--- src/rtl/fpdlink_pkg.sv ---
// Shared constants, types and helpers for the FPD-Link I dual-pixel output packer.
package fpdlink_pkg;

  localparam int GROUP_W = 21;
  localparam int LANE_W  = 7;

  // Bit positions inside one 21-bit pixel group
  localparam int POS_G0   = 20;
  localparam int POS_R    = 14;
  localparam int POS_B_LO = 12;
  localparam int POS_G_HI = 7;
  localparam int POS_DE   = 6;
  localparam int POS_VS   = 5;
  localparam int POS_HS   = 4;
  localparam int POS_B_HI = 0;

  // 2x2 ordered-dither thresholds, entry idx at [2*idx+1:2*idx]: {0,2,3,1}
  localparam logic [7:0] BAYER_TBL = {2'd1, 2'd3, 2'd2, 2'd0};

  typedef enum logic [1:0] {ST_MUTE, ST_COUNT, ST_LIVE} mute_st_e;

  typedef struct packed {
    logic [5:0] r;
    logic [5:0] g;
    logic [5:0] b;
  } rgb6_t;

  function automatic logic [1:0] bayer_t(input logic [1:0] idx);
    return BAYER_TBL[{idx, 1'b0} +: 2];
  endfunction

  // Scatter one pixel plus syncs into its 21-bit group
  function automatic logic [GROUP_W-1:0] pack_group(input logic de, input logic vs,
                                                    input logic hs, input rgb6_t p);
    logic [GROUP_W-1:0] g;
    g                  = '0;
    g[POS_G0]          = p.g[0];
    g[POS_R +: 6]      = p.r;
    g[POS_B_LO +: 2]   = p.b[1:0];
    g[POS_G_HI +: 5]   = p.g[5:1];
    g[POS_DE]          = de;
    g[POS_VS]          = vs;
    g[POS_HS]          = hs;
    g[POS_B_HI +: 4]   = p.b[5:2];
    return g;
  endfunction

endpackage

--- src/rtl/fpdlink_dither.sv ---
// 8->6 bit channel reduction: add dither threshold (or 2 for rounding), saturate, drop 2 LSBs.
module fpdlink_dither (
  input  logic [7:0] c,
  input  logic [1:0] t,
  input  logic       en_dither,
  output logic [5:0] o_ch
);
  logic [1:0] w_add;
  logic [8:0] w_sum;

  assign w_add = en_dither ? t : 2'd2;
  assign w_sum = {1'b0, c} + {7'd0, w_add};
  // carry into bit 8 means the sum passed 255: clamp instead of wrapping
  assign o_ch  = w_sum[8] ? 6'h3F : w_sum[7:2];
endmodule

--- src/rtl/vout_fpdlink.sv ---
// FPD-Link I dual-pixel packer: RGB888 x2 -> 6 lanes x 7 bits, dither, polarity, startup mute.
module vout_fpdlink
  import fpdlink_pkg::*;
#(
  parameter int         LANES       = 6,      // only 6 is meaningful
  parameter logic [5:0] CH_INVERT   = 6'b000000,
  parameter bit         DITHER      = 1'b1,
  parameter int         MUTE_FRAMES = 5       // 1..15
) (
  input  logic                      clk,
  input  logic                      rst,
  input  logic                      link_en,
  input  logic                      v_vsync,
  input  logic                      v_hsync,
  input  logic                      v_de,
  input  logic [47:0]               v_pixel,
  output logic [LANES*LANE_W-1:0]   dout,
  output logic                      muted
);

  function automatic logic [LANES*LANE_W-1:0] f_inv_mask(input logic [5:0] inv);
    logic [LANES*LANE_W-1:0] m;
    m = '0;
    for (int k = 0; k < LANES; k++) m[k*LANE_W +: LANE_W] = {LANE_W{inv[k]}};
    return m;
  endfunction

  localparam logic [LANES*LANE_W-1:0] INV_MASK = f_inv_mask(CH_INVERT);
  localparam logic [3:0]              CNT_TGT  = 4'(MUTE_FRAMES);

  // S1 state: previous-cycle syncs/DE (also the edge-detect history) and 6-bit channels
  logic                       r_vs, r_hs, r_de;
  logic [1:0][2:0][5:0]       r_ch;     // [slot: 0 even,1 odd][0 R,1 G,2 B]
  logic                       r_fp, r_lp;
  mute_st_e                   r_state, w_state_nxt;
  logic [3:0]                 r_cnt, w_cnt_nxt;
  logic [LANES*LANE_W-1:0]    r_dout;
  logic                       r_muted;

  logic                       w_vs_rise, w_de_fall, w_live;
  logic [1:0][1:0]            w_t;
  logic [1:0][2:0][5:0]       w_ch;
  rgb6_t                      w_px_e, w_px_o;
  logic [2*GROUP_W-1:0]       w_word;

  assign w_vs_rise = v_vsync & ~r_vs;
  assign w_de_fall = ~v_de & r_de;

  // 3 channels x 2 pixels; even pixel in v_pixel[47:24], R in the top byte of each half
  for (genvar s = 0; s < 2; s++) begin : g_slot
    assign w_t[s] = bayer_t({r_lp ^ r_fp, 1'(s)});
    for (genvar k = 0; k < 3; k++) begin : g_ch
      fpdlink_dither u_dith (
        .c         (v_pixel[(1-s)*24 + (2-k)*8 +: 8]),
        .t         (w_t[s]),
        .en_dither (DITHER),
        .o_ch      (w_ch[s][k])
      );
    end
  end

  // S1 capture of syncs, DE and converted channels
  always_ff @(posedge clk or posedge rst) begin
    if (rst) begin
      r_vs <= 1'b0;
      r_hs <= 1'b0;
      r_de <= 1'b0;
      r_ch <= '0;
    end else begin
      r_vs <= v_vsync;
      r_hs <= v_hsync;
      r_de <= v_de;
      r_ch <= w_ch;
    end
  end

  // Dither phase: frame parity per vsync, line parity per DE fall; vsync wins a tie
  always_ff @(posedge clk or posedge rst) begin
    if (rst) begin
      r_fp <= 1'b0;
      r_lp <= 1'b0;
    end else begin
      if (w_vs_rise) r_fp <= ~r_fp;
      if (w_vs_rise)      r_lp <= 1'b0;
      else if (w_de_fall) r_lp <= ~r_lp;
    end
  end

  // Mute FSM state register
  always_ff @(posedge clk or posedge rst) begin
    if (rst) begin
      r_state <= ST_MUTE;
      r_cnt   <= '0;
    end else begin
      r_state <= w_state_nxt;
      r_cnt   <= w_cnt_nxt;
    end
  end

  // Mute FSM next state: count vsync edges with the link up; any link drop restarts
  always_comb begin
    w_state_nxt = r_state;
    w_cnt_nxt   = r_cnt;
    case (r_state)
      ST_MUTE: begin
        w_cnt_nxt = '0;
        if (link_en) w_state_nxt = ST_COUNT;
      end
      ST_COUNT: begin
        if (!link_en) begin
          w_state_nxt = ST_MUTE;
          w_cnt_nxt   = '0;
        end else if (w_vs_rise) begin
          if (r_cnt + 4'd1 == CNT_TGT) w_state_nxt = ST_LIVE;
          else                         w_cnt_nxt   = r_cnt + 4'd1;
        end
      end
      ST_LIVE: begin
        if (!link_en) begin
          w_state_nxt = ST_MUTE;
          w_cnt_nxt   = '0;
        end
      end
      default: begin
        w_state_nxt = ST_MUTE;
        w_cnt_nxt   = '0;
      end
    endcase
  end

  // S2 pack: blank DE and colour while not live, syncs always pass
  always_comb begin
    w_live = (r_state == ST_LIVE);
    w_px_e = w_live ? rgb6_t'({r_ch[0][0], r_ch[0][1], r_ch[0][2]}) : '0;
    w_px_o = w_live ? rgb6_t'({r_ch[1][0], r_ch[1][1], r_ch[1][2]}) : '0;
    w_word = {pack_group(r_de & w_live, r_vs, r_hs, w_px_o),
              pack_group(r_de & w_live, r_vs, r_hs, w_px_e)};
  end

  // S2 output register with lane polarity applied
  always_ff @(posedge clk or posedge rst) begin
    if (rst) begin
      r_dout  <= INV_MASK;
      r_muted <= 1'b1;
    end else begin
      r_dout  <= w_word ^ INV_MASK;
      r_muted <= ~w_live;
    end
  end

  assign dout  = r_dout;
  assign muted = r_muted;

endmodule

--- config.mk ---
export PLATFORM = asap7
export DESIGN_NAME = vout_fpdlink
export DESIGN_NICKNAME = d
export VERILOG_FILES = /design/src/rtl/fpdlink_pkg.sv /design/src/rtl/fpdlink_dither.sv /design/src/rtl/vout_fpdlink.sv
export SDC_FILE = /design/constraint.sdc
export NUM_CORES = 1
export LEC_CHECK = 0
export ABC_AREA = 0
export ABC_CLOCK_PERIOD_IN_PS = 350
export BUFFER_PORTS_ARGS = -buffer_cell BUFx3_ASAP7_75t_R
export CORE_UTILIZATION = 50
export CORNER = BC
export CTS_CLUSTER_SIZE = 25
export DETAILED_ROUTE_END_ITERATION = 8
export GPL_TIMING_DRIVEN = 1
export MAX_ROUTING_LAYER = M5
export PLACE_DENSITY = 0.85
export SYNTH_ARGS = -nofsm -noshare
export SYNTH_HDL_FRONTEND = slang
export SYNTH_SLANG_ARGS = --single-unit
--- constraint.sdc ---
# times in ps, capacitances in fF
create_clock -name clk -period 350 [get_ports clk]
set_clock_uncertainty 10 [all_clocks]
set_input_delay 17.5 -clock clk [delete_from_list [all_inputs] [get_ports clk]]
set_output_delay 17.5 -clock clk [all_outputs]
set_load 1 [all_outputs]
--- asap7_excerpts/config.mk ---
# Some lines of asap7/config.mk
# A value set with ?= is a default, which the design's own settings replace.
export DONT_USE_CELLS          = *x1p*_ASAP7* *xp*_ASAP7*
export DONT_USE_CELLS          += SDF* ICG*
export IO_PLACER_H             ?= M4
export IO_PLACER_V             ?= M5
export PLACE_DENSITY ?= 0.60
export MIN_ROUTING_LAYER       ?= M2
export MIN_CLK_ROUTING_LAYER   ?= M4
export MAX_ROUTING_LAYER       ?= M7
--- asap7_excerpts/tech.lef ---
# Some lines of asap7/lef/asap7_tech_1x_201209.lef
LAYER M1
  TYPE ROUTING ;
  DIRECTION VERTICAL ;
  PITCH 0.036 ;
  WIDTH 0.018 ;
END M1
LAYER M2
  TYPE ROUTING ;
  DIRECTION HORIZONTAL ;
  WIDTH 0.018 ;
  PITCH 0.045 0.036 ;
END M2
LAYER M3
  TYPE ROUTING ;
  DIRECTION VERTICAL ;
  PITCH 0.036 ;
  WIDTH 0.018 ;
END M3
LAYER M4
  TYPE ROUTING ;
  DIRECTION HORIZONTAL ;
  PITCH 0.048 ;
  WIDTH 0.024 ;
END M4
LAYER M5
  TYPE ROUTING ;
  DIRECTION VERTICAL ;
  PITCH 0.048 ;
  WIDTH 0.024 ;
END M5
LAYER M6
  TYPE ROUTING ;
  DIRECTION HORIZONTAL ;
  PITCH 0.064 ;
  WIDTH 0.032 ;
END M6
LAYER M7
  TYPE ROUTING ;
  DIRECTION VERTICAL ;
  PITCH 0.064 ;
  WIDTH 0.032 ;
  TYPE ROUTING ;
  DIRECTION VERTICAL ;
END M7
# Some lines of asap7/lef/asap7sc7p5t_28_R_1x_220121a.lef
SITE asap7sc7p5t
  CLASS CORE ;
  SIZE 0.054 BY 0.270 ;
END asap7sc7p5t
--- asap7_excerpts/setRC.tcl ---
# Some lines of asap7/setRC.tcl
# Resistance in kohm and capacitance in fF, per um of wire. Final timing uses extracted values instead.
set_layer_rc -layer M2 -resistance 4.62311E-02 -capacitance 1.84542E-01
set_layer_rc -layer M3 -resistance 3.63251E-02 -capacitance 1.53955E-01
set_layer_rc -layer M4 -resistance 2.03083E-02 -capacitance 1.89434E-01
set_layer_rc -layer M5 -resistance 1.93005E-02 -capacitance 1.71593E-01
set_layer_rc -layer M6 -resistance 1.18619E-02 -capacitance 1.76146E-01
set_layer_rc -layer M7 -resistance 1.25311E-02 -capacitance 1.47030E-01
set_wire_rc -signal -resistance 3.23151E-02 -capacitance 1.73323E-01
set_wire_rc -clock -resistance 5.13971E-02 -capacitance 1.44549E-01
--- asap7_excerpts/cells.lib ---
/* Excerpt of the cell library that the flow read, with its values unchanged. Cells: for some kinds
   of gate, the type with the most total area after synthesis of run 1. Some cells of the worst
   setup path after layout of run 1 are included. Delay tables are given for some arcs of that path.
   All files have the units and conditions of the first. Other cells, attributes and tables are
   omitted. */
/* asap7/lib/NLDM/asap7sc7p5t_AO_RVT_FF_nldm_211120.lib.gz */
library (asap7sc7p5t_AO_RVT_FF_nldm_211120) {
  delay_model : table_lookup;
  capacitive_load_unit (1,ff);
  leakage_power_unit : "1pW";
  time_unit : "1ps";
  voltage_unit : "1V";
  input_threshold_pct_fall : 50;
  input_threshold_pct_rise : 50;
  nom_temperature : 0;
  nom_voltage : 0.77;
  output_threshold_pct_fall : 50;
  output_threshold_pct_rise : 50;
  slew_lower_threshold_pct_fall : 10;
  slew_lower_threshold_pct_rise : 10;
  slew_upper_threshold_pct_fall : 90;
  slew_upper_threshold_pct_rise : 90;
  operating_conditions (PVT_0P77V_0C) {
    process : 1;
    temperature : 0;
    voltage : 0.77;
  }
  cell (AO21x1_ASAP7_75t_R) {
    area : 0.08748;
    leakage_power () {
      value : 82.0151;
    }
    pin (Y) {
      direction : output;
      function : "(A1 * A2) + (B)";
    }
    pin (A1) {
      direction : input;
      capacitance : 0.620008;
    }
    pin (A2) {
      direction : input;
      capacitance : 0.634173;
    }
    pin (B) {
      direction : input;
      capacitance : 0.634463;
    }
  }
}
/* asap7/lib/NLDM/asap7sc7p5t_INVBUF_RVT_FF_nldm_220122.lib.gz */
library (asap7sc7p5t_INVBUF_RVT_FF_nldm_211120) {
  lu_table_template (delay_template_7x7_x1) {
    variable_1 : input_net_transition;
    variable_2 : total_output_net_capacitance;
  }
  cell (BUFx3_ASAP7_75t_R) {
    area : 0.08748;
    pin (Y) {
      direction : output;
      function : "A";
      timing () {
        related_pin : "A";
        timing_sense : positive_unate;
        timing_type : combinational;
        cell_rise (delay_template_7x7_x1) {
          index_1 ("5, 10, 20, 40, 80, 160, 320");
          index_2 ("1.44, 2.88, 5.76, 11.52, 23.04, 46.08, 92.16");
          values ( \
            "11.5991, 13.2707, 16.1685, 21.4832, 31.7658, 52.1587, 92.8633", \
            "13.1278, 14.7776, 17.6644, 22.9715, 33.2555, 53.6453, 94.3518", \
            "15.8255, 17.495, 20.3944, 25.6585, 35.9459, 56.3511, 97.0527", \
            "19.397, 21.1285, 24.0605, 29.4169, 39.6587, 60.0748, 100.767", \
            "24.01, 25.8579, 28.8689, 34.2457, 44.549, 64.9698, 105.804", \
            "29.7434, 31.8028, 35.0564, 40.4207, 50.6544, 71.1613, 111.883", \
            "36.184, 38.5544, 42.1955, 48.0169, 58.3653, 78.6883, 119.356" \
          );
        }
      }
    }
    pin (A) {
      direction : input;
      capacitance : 0.693513;
    }
  }
  cell (INVx1_ASAP7_75t_R) {
    area : 0.04374;
    leakage_power () {
      value : 32.6162;
    }
    pin (Y) {
      direction : output;
      function : "!A";
    }
    pin (A) {
      direction : input;
      capacitance : 0.683716;
    }
  }
}
/* asap7/lib/NLDM/asap7sc7p5t_OA_RVT_FF_nldm_211120.lib.gz */
library (asap7sc7p5t_OA_RVT_FF_nldm_211120) {
  cell (OA21x2_ASAP7_75t_R) {
    area : 0.10206;
    leakage_power () {
      value : 118.393;
    }
    pin (Y) {
      direction : output;
      function : "(A1 * B) + (A2 * B)";
    }
    pin (A1) {
      direction : input;
      capacitance : 0.618357;
    }
    pin (A2) {
      direction : input;
      capacitance : 0.64849;
    }
    pin (B) {
      direction : input;
      capacitance : 0.636321;
    }
  }
}
/* asap7/lib/NLDM/asap7sc7p5t_SIMPLE_RVT_FF_nldm_211120.lib.gz */
library (asap7sc7p5t_SIMPLE_RVT_FF_nldm_250407) {
  lu_table_template (delay_template_7x7) {
    variable_1 : input_net_transition;
    variable_2 : total_output_net_capacitance;
  }
  cell (NAND2x1_ASAP7_75t_R) {
    area : 0.08748;
    pin (Y) {
      direction : output;
      function : "(!A) + (!B)";
      timing () {
        related_pin : "B";
        timing_sense : negative_unate;
        timing_type : combinational;
        cell_rise (delay_template_7x7) {
          index_1 ("5, 10, 20, 40, 80, 160, 320");
          index_2 ("0.72, 1.44, 2.88, 5.76, 11.52, 23.04, 46.08");
          values ( \
            "6.22961, 8.31209, 12.2772, 19.9626, 35.14, 65.3641, 125.764", \
            "7.80387, 9.91639, 13.8902, 21.6295, 36.8554, 67.1283, 127.512", \
            "10.0462, 12.84, 17.2648, 25.0184, 40.2995, 70.6058, 131.058", \
            "13.3297, 16.99, 22.7989, 31.8865, 47.2529, 77.6117, 138.115", \
            "18.2496, 23.0692, 30.6842, 42.7136, 61.0688, 91.7357, 152.261", \
            "25.8527, 32.0535, 42.1948, 58.0262, 82.2779, 119.461, 180.477", \
            "38.1517, 46.3585, 59.5284, 80.5217, 112.785, 161.697, 236.168" \
          );
        }
      }
    }
    pin (A) {
      direction : input;
      capacitance : 1.07898;
    }
    pin (B) {
      direction : input;
      capacitance : 1.08055;
    }
  }
  cell (NOR2x1_ASAP7_75t_R) {
    area : 0.08748;
    cell_leakage_power : 45.8729;
    leakage_power () {
      value : 45.8729;
    }
    pin (Y) {
      direction : output;
      function : "(!A * !B)";
    }
    pin (A) {
      direction : input;
      capacitance : 1.08944;
    }
    pin (B) {
      direction : input;
      capacitance : 1.10419;
    }
  }
}
/* asap7/lib/NLDM/asap7sc7p5t_SEQ_RVT_FF_nldm_220123.lib */
library (asap7sc7p5t_SEQ_RVT_FF_nldm_220123) {
  cell (DFFASRHQNx1_ASAP7_75t_R) {
    area : 0.37908;
    leakage_power () {
      value : 190.671;
    }
    pin (QN) {
      direction : output;
      function : "IQN";
    }
    pin (CLK) {
      direction : input;
      capacitance : 0.503152;
    }
    pin (D) {
      direction : input;
      capacitance : 0.623429;
    }
    pin (RESETN) {
      direction : input;
      capacitance : 0.802909;
    }
    pin (SETN) {
      direction : input;
      capacitance : 1.16446;
    }
    ff (IQN,IQNN) {
      clear : "!SETN";
      clocked_on : "CLK";
      next_state : "!D";
      preset : "!RESETN";
    }
  }
}
# Use of the excerpt's cells after synthesis of run 1
# synth_cell_usage
lib_cell	count	total_area_um2
DFFASRHQNx1	87	32.980
NOR2x1	44	3.849
INVx1	68	2.974
OA21x2	26	2.654
AO21x1	21	1.837
NAND2x1	15	1.312
BUFx3	2	0.175
other types (23)	107	11.314
total	370	57.095

# Cell delays on the worst setup path of the routed design of run 1
# Extracted parasitics: loads include the wires, and delays are computed at the effective capacitance, not at the whole load.
# layout_launch
kind	register to register
launch_clk_at_ps	46.6
# layout_arcs
lib_cell	arc	edge_in_out	wire_delay_in_ps	input_slew_ps	output_load_fF	cell_delay_ps	out_arrival_ps
DFFASRHQNx1	CLK -> QN	rise -> fall	0.0	18.3	6.32	61.6	108.2
NAND2x1	B -> Y	fall -> rise	0.3	44.5	18.12	64.5	173.1
BUFx3	A -> Y	rise -> rise	3.8	119.5	30.10	50.1	226.9
NOR2x1	B -> Y	rise -> fall	9.7	75.0	0.77	14.1	250.7
# layout_capture
t_arrival_ps	250.8
required_time_ps	380.5
slack_ps	129.8

==> key figures, run 1 <==
Outcome
  • Status: finished clean

Critical path
  • WP data required: 381 ps
  • Critical path peak fanout: 24
  • Crit-path slowest cell: NAND2x1
  • Crit path kind: reg2reg
  • R2R cell count: 3
  • Crit path largest cell delay: about 65 ps
  • R2R setup slack: 130 ps
  • Nature of the critical path startpoint: flip-flop
  • Crit path buf inv count: 1
  • Crit path max-delay family: simple AND/OR/NAND/NOR gates
  • Cell chain of the critical path: NAND2x1 > BUFx3 > NOR2x1
  • Critical path capture point type: flip-flop
  • Reg2reg start: r_state[0]$_DFFE_PP0P_
  • Worst R2R End: dout[2]$_DFF_PP0_
  • CP Data Arrival Time: 251 ps

Timing
  • Fin. max-slew vios: 0
  • Unrepaired setup endpoints after global routing: no
  • Tcrit/Tclk final: between 60% and 70%
  • Max-slew headroom: 48.5%
  • Min Tclk post-route: 220 ps
  • Final hold vios: 0
  • Setup ws final: ~130 ps
  • Final setup violation count: 0
  • Max Freq: 4540 MHz
  • Setup TNS: 0 ps
  • Worst-margin pin slew: 165 ps

Min path
  • Min-Delay Path Class: in2reg
  • Hold Crit Depth: 4
  • Hold endpoint: r_ch[4]$_DFF_PP0_
  • Hold_sp: v_pixel[45]

CTS
  • CTS tree: built
  • Worst skew pair latency: 48 ps
  • Clk buf depth: 2
  • Clock Sinks: 87
  • Post-CTS setup buffers: 0
  • H-tree depth: 3
  • Clk root buf: BUFx4
  • Post-cts sizing count: 0
  • CTS clk-pin slew, worst paths: 18 ps
  • Total CTS buffers: 9

Synthesis
  • Syn Std Cell Area: 57.1 µm²
  • Yosys reg bits: 87
  • Netlist cell types: 30
  • Sequential-to-total area share from yosys stat: 57.8%
  • Synth Instances: 370
  • Syn_area_per_cell: 0.154 µm²
  • Yosys warnings: 1

Layout
  • Fin nets: 741
  • Sequential cell area: around 33 µm²
  • Fillers: roughly 470
  • Inserted Diodes: 0
  • Multi-input gate area: 19.9 µm²
  • Share of cells above drive strength 1: 44.5%
  • Syn-to-layout area delta: 44.1%

Floorplanning
  • Row cnt: 39
  • DIE HEIGHT: around 13 µm
  • Die Width: around 13 µm
  • # IOs: 97
  • Core ar.: about 110 µm²
  • Initial core utilization: roughly half
  • Die area: 161 µm²

Global routing
  • First-pass GRT wire length: around 1.8 mm
  • Gr ovfl total: 0
  • GR Layer Usage M2: 15.5%
  • GRT busiest layer: M3
  • Vias in the first global route: around 4300
  • Grt M4 use: 2.36%
  • M3 Use GR: 20.4%
  • Gr usage total: 11.5%
  • Largest net degree at the start of global routing: 53

Power
  • Clk network pwr share: 30.3%
  • Combinational share of power: between 20% and 30%
  • Peak VDD IR: 4390 µV
  • Net Switching: 238 µW
  • Register share of total power: about two fifths
  • Leak: a little under 40 nW
  • PwrDens: 9280 nW/µm²
  • Internal power: 525 µW
  • Sw Ratio: 31.2%

Drt
  • Drt first pass iters: 4
  • Starting DRC count in detailed routing: 97
  • Vias: 4307
  • WL final: 1.11 mm
  • Post-DR vias/cell: 5.59
  • DR DRC count: 0
  • Average routed wire per standard cell: about 1.4 µm
  • Final ANT Viol Nets: 0

Place
  • I/O Buffers: 96
  • Pre-CTS WS: 137 ps
  • GP Congestion: 0.588
  • DPL Wire Length: 716 µm

Run
  • MaxCap Viol Count: 0
==> cell type report <==
type	count	share of cell area, %
flip-flops and latches	87	40.1
multi-input cells	200	24.2
repair buffers	234	22.5
tie cells	87	4.63
inverters	68	3.63
well taps	78	2.77
clock buffers	14	1.95
clock inverters	2	0.177
==> cell usage in the layout, fill, tap and decap left out, types with 4 or more instances in the layout <==
master / Yosys / routed
INVx1: 68 / 67
TIEHIx1: 1 / 87
OR2x2: 7 / 7
NAND2x1: 15 / 15
BUFx2: 10 / 139
AND3x1: 13 / 13
OR4x1: 4 / 4
NAND3x1: 6 / 6
NOR2x1: 44 / 44
BUFx3: 2 / 97
OA21x2: 26 / 26
OAI21x1: 7 / 7
BUFx4: 0 / 9
AO21x1: 21 / 21
AND2x2: 10 / 10
OR3x1: 6 / 6
OA211x2: 8 / 8
DFFASRHQNx1: 87 / 87
AND4x1: 10 / 10
AOI21x1: 10 / 10
==> logic make-up (layout without fill, tap and decap cells) <==
family                    Yosys count  count (layout)  share of synthesized area, %
AOI/OAI and AO/OA                  73              73                          13.2
xor gates and xnor gates            5               5                          1.46
buffers and inverters              82             318                          7.30
DFF                                87              87                          57.8
other                               1              87                        0.0766
and+or+nand+nor                   122             122                          20.2
==> worst max-delay path by stage <==
stage / startpoint / to / slack (ps) / cells past startpoint
6_report: r_state[0]$_DFFE_PP0P_ / dout[2]$_DFF_PP0_ / 130 / 3
5_1_grt: r_state[0]$_DFFE_PP0P_ / dout[2]$_DFF_PP0_ / 123 / 3
4_1_cts: r_state[0]$_DFFE_PP0P_ / dout[2]$_DFF_PP0_ / 134 / 3
3_5_place_dp: r_state[0]$_DFFE_PP0P_ / dout[12]$_DFF_PP0_ / 137 / 3
3_3_place_gp: r_state[0]$_DFFE_PP0P_ / dout[3]$_DFF_PP0_ / 141 / 3
2_1_floorplan: rst / muted$_DFF_PP1_ / 94 / 1
==> stage by stage <==
| step | hold slack (ps) | power (mW) | utilization [%] | std cells | area, µm² |
|---|---|---|---|---|---|
| after floorplan | -2.47 | 0.461 | - | 456 | 60.9 |
| after global routing | 1.29 | 0.785 | 73.4 | 770 | 82.2 |
| after detailed placement | 7.97 | 0.485 | 63.0 | 618 | 70.6 |
| after CTS | -20.3 | 0.758 | 73.0 | 763 | 81.7 |
| final | 2.60 | 0.764 | 73.4 | 770 | 82.2 |
| after global placement | 7.82 | 0.482 | 63.0 | 618 | 70.6 |
==> worst register-to-register path: stages, from the launching register on <==
cell	delay (ps)
DFFASRHQNx1	62
NAND2x1	65
BUFx3	54
NOR2x1	24
==> repair_timing <==
action	in CTS	in global routing
setup endpoints to repair	0	0
hold endpoints to repair	79	13
hold buffers	129	7
==> cells in the mapped netlist <==
library cell  number  area [µm²]
DFFASRHQNx1       87        33.0
INVx1             68        2.97
NOR2x1            44        3.85
OA21x2            26        2.65
AO21x1            21        1.84
NAND2x1           15        1.31
AND3x1            13        1.14
AND2x2            10       0.875
AND4x1            10        1.02
AOI21x1           10        1.17
BUFx2             10       0.729
OA211x2            8       0.933
OAI21x1            7       0.816
OR2x2              7       0.612
NAND3x1            6       0.962
OR3x1              6       0.525
OR4x1              4       0.408
AND4x2             2       0.233
AND5x1             2       0.233
BUFx3              2       0.175
BUFx6f             2       0.292
XOR2x2             2       0.321
AO32x1             1       0.117
NOR3x1             1       0.160
OR3x2              1       0.102
OR5x1              1       0.117
TIEHIx1            1      0.0437
XNOR2x1            1       0.175
XNOR2x2            1       0.160
XOR2x1             1       0.175
==> power by group through the flow <==
| stage | sequential (mW) | clock (mW) | combinational [mW] |
|---|---|---|---|
| finish | 0.313 | 0.232 | 0.219 |
| detailed placement | 0.321 | 0 | 0.164 |
| floorplan | 0.319 | 0 | 0.142 |
| global route | 0.314 | 0.243 | 0.228 |
| global placement | 0.320 | 0 | 0.162 |
| CTS | 0.313 | 0.233 | 0.212 |
==> registers in the layout, summed over array words and instances (netlist names) <==
register  flops
r_de          1
r_state       2
r_hs          1
r_lp          1
muted         1
r_fp          1
r_ch         36
r_cnt         4
r_vs          1
dout         39
==> per-layer routing <==
metal  routed length [µm]  vias to the layer above
M3                    619                      254
M5                     62                        0
M4                     94                       67
M6                      0                        0
M7                      0                        -
M1                      -                     1725
M2                    329                     2261
No activity file was read; power rests on OpenSTA's default activity.
==> inputs of run 2 (changes only) <==
--- a/config.mk
+++ b/config.mk
@@ -6,7 +6,7 @@
 export NUM_CORES = 1
 export LEC_CHECK = 0
 export ABC_AREA = 0
-export ABC_CLOCK_PERIOD_IN_PS = 350
+export ABC_CLOCK_PERIOD_IN_PS = 211
 export BUFFER_PORTS_ARGS = -buffer_cell BUFx3_ASAP7_75t_R
 export CORE_UTILIZATION = 50
 export CORNER = BC
==> constraint.sdc (replaced) <==
# times in ps, capacitances in fF
create_clock -name clk -period 211 [get_ports clk]
set_clock_uncertainty 10 [all_clocks]
set_input_delay 10.55 -clock clk [delete_from_list [all_inputs] [get_ports clk]]
set_output_delay 10.55 -clock clk [all_outputs]
set_load 1 [all_outputs]
==> key figures, run 2 (same netlist as run 1, synthesis figures left out) <==
Drt
  • WL final: 1.14 mm (+2.6%)
  • Average routed wire per standard cell: 1.42 µm (-0.85%)
  • Starting DRC count in detailed routing: 102 (+5.2%)
  • Final ANT Viol Nets: 0 (unchanged)
  • DR DRC count: 0 (unchanged)
  • Post-DR vias/cell: 5.71 (+2.1%)
  • Drt first pass iters: 4 (unchanged)
  • Vias: 4553 (+5.7%)

Layout
  • Syn-to-layout area delta: 47.5%
  • Finished Cell Area: 84.2 µm² (+2.4%)
  • Fin nets: 768 (+3.6%)
  • Most frequent cells in the layout: 162 x BUFx2, 98 x BUFx3, 87 x DFFASRHQNx1, 87 x TIEHIx1, 67 x INVx1
  • Most common cell after layout, fill and taps aside: BUFx2
  • Inserted Diodes: 0 (unchanged)
  • Max reg flops: 39 (unchanged)
  • Share of cells above drive strength 1: 46.7% (+2.2 points)
  • Finished Layout Cells: 797 (+3.5%)

CTS
  • Clk root buf: BUFx4
  • CTS clk-pin slew, worst paths: 20 ps (about the same)
  • CTS tree: built
  • Post-CTS setup buffers: 0 (unchanged)
  • Total CTS buffers: 9 (unchanged)
  • Clk buf depth: 2 (unchanged)
  • Worst skew pair latency: 48 ps (about the same)
  • H-tree depth: 3 (unchanged)
  • Clock Sinks: 87 (unchanged)

Floorplanning
  • # IOs: 97 (unchanged)
  • DIE HEIGHT: 12.7 µm (unchanged)
  • Row cnt: 39 (unchanged)
  • Core ar.: 112 µm² (unchanged)
  • Initial core utilization: 51.0% (unchanged)
  • Die Width: 12.7 µm (unchanged)
  • Die area: 161 µm² (unchanged)

Timing
  • Setup TNS: 0 ps (unchanged)
  • Min Tclk post-route: 204 ps (-16.6 ps)
  • Tcrit/Tclk final: 96.5% (+34 points)
  • Worst-margin pin slew: 151 ps (-13.8 ps)
  • Unrepaired setup endpoints after global routing: no
  • Fin. max-slew vios: 0 (unchanged)
  • Final setup violation count: 0 (unchanged)
  • Final hold vios: 0 (unchanged)
  • Setup ws final: 7.39 ps (-122 ps)
  • Max Freq: 4910 MHz (+8.2%)
  • Max-slew headroom: 52.8% (+4.3 points)

Critical path
  • Critical path capture point type: flip-flop
  • WP data required: 236 ps (-145 ps)
  • CP Data Arrival Time: 229 ps (-22 ps)
  • Critical path peak fanout: 11 (-54%)
  • Crit path kind: reg2reg
  • Nature of the critical path startpoint: flip-flop

Global routing
  • Largest net degree at the start of global routing: 78 (+47%)
  • First-pass GRT wire length: 1.84 mm (-0.33%)
  • Gr usage total: 11.3% (-0.18 points)
  • Gr ovfl total: 0 (unchanged)
  • Vias in the first global route: 4324 (+0.14%)

Run
  • MaxCap Viol Count: 0 (unchanged)

Outcome
  • Status: finished clean

Power
  • Peak VDD IR: 7980 µV (+82%)
  • Leak: 40.5 nW (+3.8%)
  • PwrDens: 15200 nW/µm² (+64%)

Place
  • GP Congestion: 0.612 (+4.1%)
  • I/O Buffers: 96 (unchanged)
  • Pre-CTS WS: 13.8 ps (-123 ps)
  • DPL Wire Length: 699 µm (-2.3%)
  • Placed insts: 619 (+0.16%)
  • Area after DPL: 70.7 µm² (+0.12%)

Min path
  • Min-Delay Path Class: in2reg
==> run 2: cell count changes in the layout (fill, tap and decap cells not counted) <==
| cell | delta |
|---|---|
| BUFx2 | +23 |
| BUFx8 | +3 |
| BUFx12 | -2 |
| BUFx3 | +1 |
| INVx4 | +1 |
| INVx5 | +1 |
| XNOR2x1 | -1 |
| XNOR2x2 | +1 |
==> run 2: final timing paths <==
path	from	end	slack, ps	cells past startpoint
worst max-delay path	r_lp$_DFFE_PP0P_	r_ch[25]$_DFF_PP0_	7	5
worst min-delay path	v_pixel[6]	r_ch[35]$_DFF_PP0_	0.2	5
worst max register to register	r_lp$_DFFE_PP0P_	r_ch[25]$_DFF_PP0_	7	5
worst min register to register	r_hs$_DFF_PP0_	dout[25]$_DFF_PP0_	21	1
max in group asynchronous	rst	r_ch[12]$_DFF_PP0_	138	6
min in group asynchronous	rst	r_ch[8]$_DFF_PP0_	0.4	6
==> run 2: per-stage QoR <==
step | hold slack (ps) | util, % | power (mW)
after global placement | 0.867 | 63.1 | 0.799
final | 0.223 | 75.2 | 1.28
after global routing | 0.102 | 75.2 | 1.32
after CTS | -27.7 | 73.1 | 1.26
after floorplan | -9.42 | - | 0.764
after detailed placement | 0.892 | 63.1 | 0.804
==> run 2: power by group <==
group          leakage, nW  total [mW]  internal (mW)  switching [mW]
clock                 1.39       0.387          0.177           0.210
combinational         29.6       0.379          0.205           0.174
sequential            9.56       0.517          0.490          0.0274
total                 40.5        1.28          0.872           0.412
==> run 2: critical path, stage by stage, from the launching register on <==
cell and delay (ps):
DFFASRHQNx1 57, XNOR2x2 43, OA211x2 37, NAND2x1 10, BUFx2 16, OA21x2 16
==> run 2: final cells by class <==
cell class / count / area (µm²)
clock buffers: 12 / 1.44
clock inverters: 4 / 0.335
fillers: 489 / 27.8
inverters: 68 / 2.99
multi-input cells: 200 / 19.9
flip-flops and latches: 87 / 33.0
well taps: 78 / 2.27
tie cells: 87 / 3.81
repair buffers: 261 / 20.5
==> run 2: what timing repair did <==
item	in CTS	in global routing
hold buffers	129	33
endpoints found under the hold margin	81	20
gates resized for setup	0	1
endpoints found under the setup margin	0	4
==> run 2: layer usage <==
layer  vias to the layer above  wire (µm)  track usage, %
M7                           -          0               -
M6                           0          0               -
M5                           0         49            3.19
M4                          65         88            2.77
M3                         286        658            20.0
M2                        2422        338            15.9
M1                        1780          -               -
==> inputs of run 3 (changes only) <==
--- a/config.mk
+++ b/config.mk
@@ -6,15 +6,15 @@
 export NUM_CORES = 1
 export LEC_CHECK = 0
 export ABC_AREA = 0
-export ABC_CLOCK_PERIOD_IN_PS = 211
+export ABC_CLOCK_PERIOD_IN_PS = 220
 export BUFFER_PORTS_ARGS = -buffer_cell BUFx3_ASAP7_75t_R
-export CORE_UTILIZATION = 50
+export CORE_UTILIZATION = 55
 export CORNER = BC
 export CTS_CLUSTER_SIZE = 25
 export DETAILED_ROUTE_END_ITERATION = 8
 export GPL_TIMING_DRIVEN = 1
 export MAX_ROUTING_LAYER = M5
-export PLACE_DENSITY = 0.85
+export PLACE_DENSITY = 0.91
 export SYNTH_ARGS = -nofsm -noshare
 export SYNTH_HDL_FRONTEND = slang
 export SYNTH_SLANG_ARGS = --single-unit
==> constraint.sdc (replaced) <==
# times in ps, capacitances in fF
create_clock -name clk -period 220 [get_ports clk]
set_clock_uncertainty 10 [all_clocks]
set_input_delay 11 -clock clk [delete_from_list [all_inputs] [get_ports clk]]
set_output_delay 11 -clock clk [all_outputs]
set_load 1 [all_outputs]
==> key figures, run 3 (same netlist as run 1, synthesis figures left out) <==
Place
  • Area after DPL: 70.7 µm² (about the same)
  • I/O Buffers: 96 (unchanged)
  • Placed insts: 616 (-0.48%)
  • DPL Wire Length: 706 µm (+0.93%)
  • GP Congestion: 0.599 (-2.2%)
  • Pre-CTS WS: 22.1 ps (+8.25 ps)

Min path
  • Min-Delay Path Class: in2reg
  • Hold Crit Depth: 5 (unchanged)

Layout
  • Syn-to-layout area delta: 48.5%
  • Max reg flops: 39 (unchanged)
  • Most common cell after layout, fill and taps aside: BUFx2
  • Inserted Diodes: 0 (unchanged)
  • Finished Cell Area: 84.8 µm² (+0.66%)
  • Fillers: 371 (-24%)
  • Share of cells above drive strength 1: 47.7% (+1.0 points)
  • Finished Layout Cells: 807 (+1.3%)
  • Fin nets: 783 (+2.0%)
  • Most frequent cells in the layout: 185 x BUFx2, 98 x BUFx3, 87 x DFFASRHQNx1, 87 x TIEHIx1, 67 x INVx1
  • Final core utilization: 83.6% (+8.4 points)

Critical path
  • Crit-path slowest cell: DFFASRHQNx1
  • WP data required: 246 ps (+10 ps)
  • Critical path capture point type: flip-flop
  • Path length in cells of the critical path: 6 (+1)
  • CP Data Arrival Time: 242 ps (+13 ps)
  • Cell chain of the critical path: XNOR2x1 > OA21x2 > AO21x1 > BUFx2 > OA21x2 > BUFx2
  • Crit path kind: reg2reg
  • Crit path max-delay family: compound AO/OA/AOI/OAI gates
  • Nature of the critical path startpoint: flip-flop
  • Crit path largest cell delay: 60 ps (+3 ps)
  • R2R cell count: 6 (+1)
  • Critical path peak fanout: 11 (unchanged)
  • Crit path buf inv count: 2 (+1)

Power
  • PwrDens: 13900 nW/µm² (-8.8%)
  • Peak VDD IR: 5980 µV (-25%)
  • Total Power: 1.18 mW (-8.2%)
  • Leak: 40.8 nW (+0.72%)

Floorplanning
  • Die Width: 12.2 µm (-3.9%)
  • DIE HEIGHT: 12.2 µm (-3.9%)
  • Row cnt: 37 (-5.1%)
  • Core ar.: 101 µm² (-9.5%)
  • Initial core utilization: 56.3% (+5.3 points)
  • Die area: 149 µm² (-7.7%)
  • # IOs: 97 (unchanged)

Global routing
  • First-pass GRT wire length: 1.90 mm (+3.4%)
  • Vias in the first global route: 4395 (+1.6%)
  • Gr ovfl total: 0 (unchanged)
  • Largest net degree at the start of global routing: 34 (-56%)
  • Gr usage total: 12.8% (+1.5 points)

Timing
  • Final setup violation count: 0 (unchanged)
  • Max Freq: 4640 MHz (-5.6%)
  • Max-slew headroom: 71.4% (+19 points)
  • Tcrit/Tclk final: 98.0% (+1.5 points)
  • Worst-margin pin slew: 91.5 ps (-59.6 ps)
  • Min Tclk post-route: 216 ps (+12.0 ps)
  • Fin. max-slew vios: 0 (unchanged)
  • Setup ws final: 4.36 ps (-3.03 ps)
  • Hold_ws: 2.95 ps (+2.73 ps)
  • Final hold vios: 0 (unchanged)
  • Setup TNS: 0 ps (unchanged)

Run
  • MaxCap Viol Count: 0 (unchanged)

CTS
  • Clk buf depth: 2 (unchanged)
  • Total CTS buffers: 9 (unchanged)
  • Clk root buf: BUFx2
  • H-tree depth: 3 (unchanged)
  • Post-CTS setup buffers: 0 (unchanged)
  • Worst skew pair latency: 50 ps (about the same)
  • CTS clk-pin slew, worst paths: 32 ps (+12 ps)
  • CTS tree: built
  • Clock Sinks: 87 (unchanged)

Drt
  • Post-DR vias/cell: 5.86 (+2.5%)
  • Starting DRC count in detailed routing: 103 (+0.98%)
  • DR DRC count: 0 (unchanged)
  • Drt first pass iters: 6 (+2)
  • Vias: 4725 (+3.8%)
  • Average routed wire per standard cell: 1.64 µm (+15%)
  • WL final: 1.33 mm (+17%)
  • Final ANT Viol Nets: 0 (unchanged)

Outcome
  • Status: finished clean
run 3: worst paths after layout:
kind	from	end	slack, ps
worst max-delay path	r_lp$_DFFE_PP0P_	r_ch[32]$_DFF_PP0_	4
worst min-delay path	v_pixel[11]	r_ch[25]$_DFF_PP0_	3
worst max register to register	r_lp$_DFFE_PP0P_	r_ch[32]$_DFF_PP0_	4
worst min register to register	r_hs$_DFF_PP0_	dout[25]$_DFF_PP0_	19
max in group asynchronous	rst	dout[13]$_DFF_PP0_	124
min in group asynchronous	rst	muted$_DFF_PP1_	10
run 3: final cells by class:
| cell class | instances | area (µm²) | share of cell area (%) |
|---|---|---|---|
| well taps | 74 | 2.16 | 2.54 |
| clock inverters | 5 | 0.394 | 0.464 |
| flip-flops and latches | 87 | 33.0 | 38.9 |
| inverters | 68 | 2.99 | 3.52 |
| tie cells | 87 | 3.81 | 4.49 |
| multi-input cells | 200 | 19.9 | 23.5 |
| repair buffers | 276 | 21.7 | 25.6 |
| clock buffers | 10 | 0.889 | 1.05 |
run 3: worst reg2reg max path, stage by stage (launching register included):
cell	delay, ps
DFFASRHQNx1	60
XNOR2x1	44
OA21x2	33
AO21x1	16
BUFx2	13
OA21x2	15
BUFx2	13
run 3: timing repair:
| action | CTS | global route |
|---|---|---|
| endpoints found under the hold margin | 77 | 24 |
| resized for setup | 0 | 1 |
| hold buffers | 128 | 48 |
| endpoints found under the setup margin | 0 | 4 |
run 3: layer usage:
metal  track usage [%]  wire length [µm]
M6                   -                 0
M7                   -                 0
M3                23.3               768
M2                17.3               370
M4                2.89               126
M5                3.84                59
run 3: power breakdown:
part	internal, mW	switching (mW)	leakage (nW)	total [mW]
Sequential	0.469	0.0270	9.56	0.496
Combinational	0.206	0.177	30.4	0.383
Clock	0.0995	0.200	0.897	0.299
Total	0.774	0.404	40.8	1.18
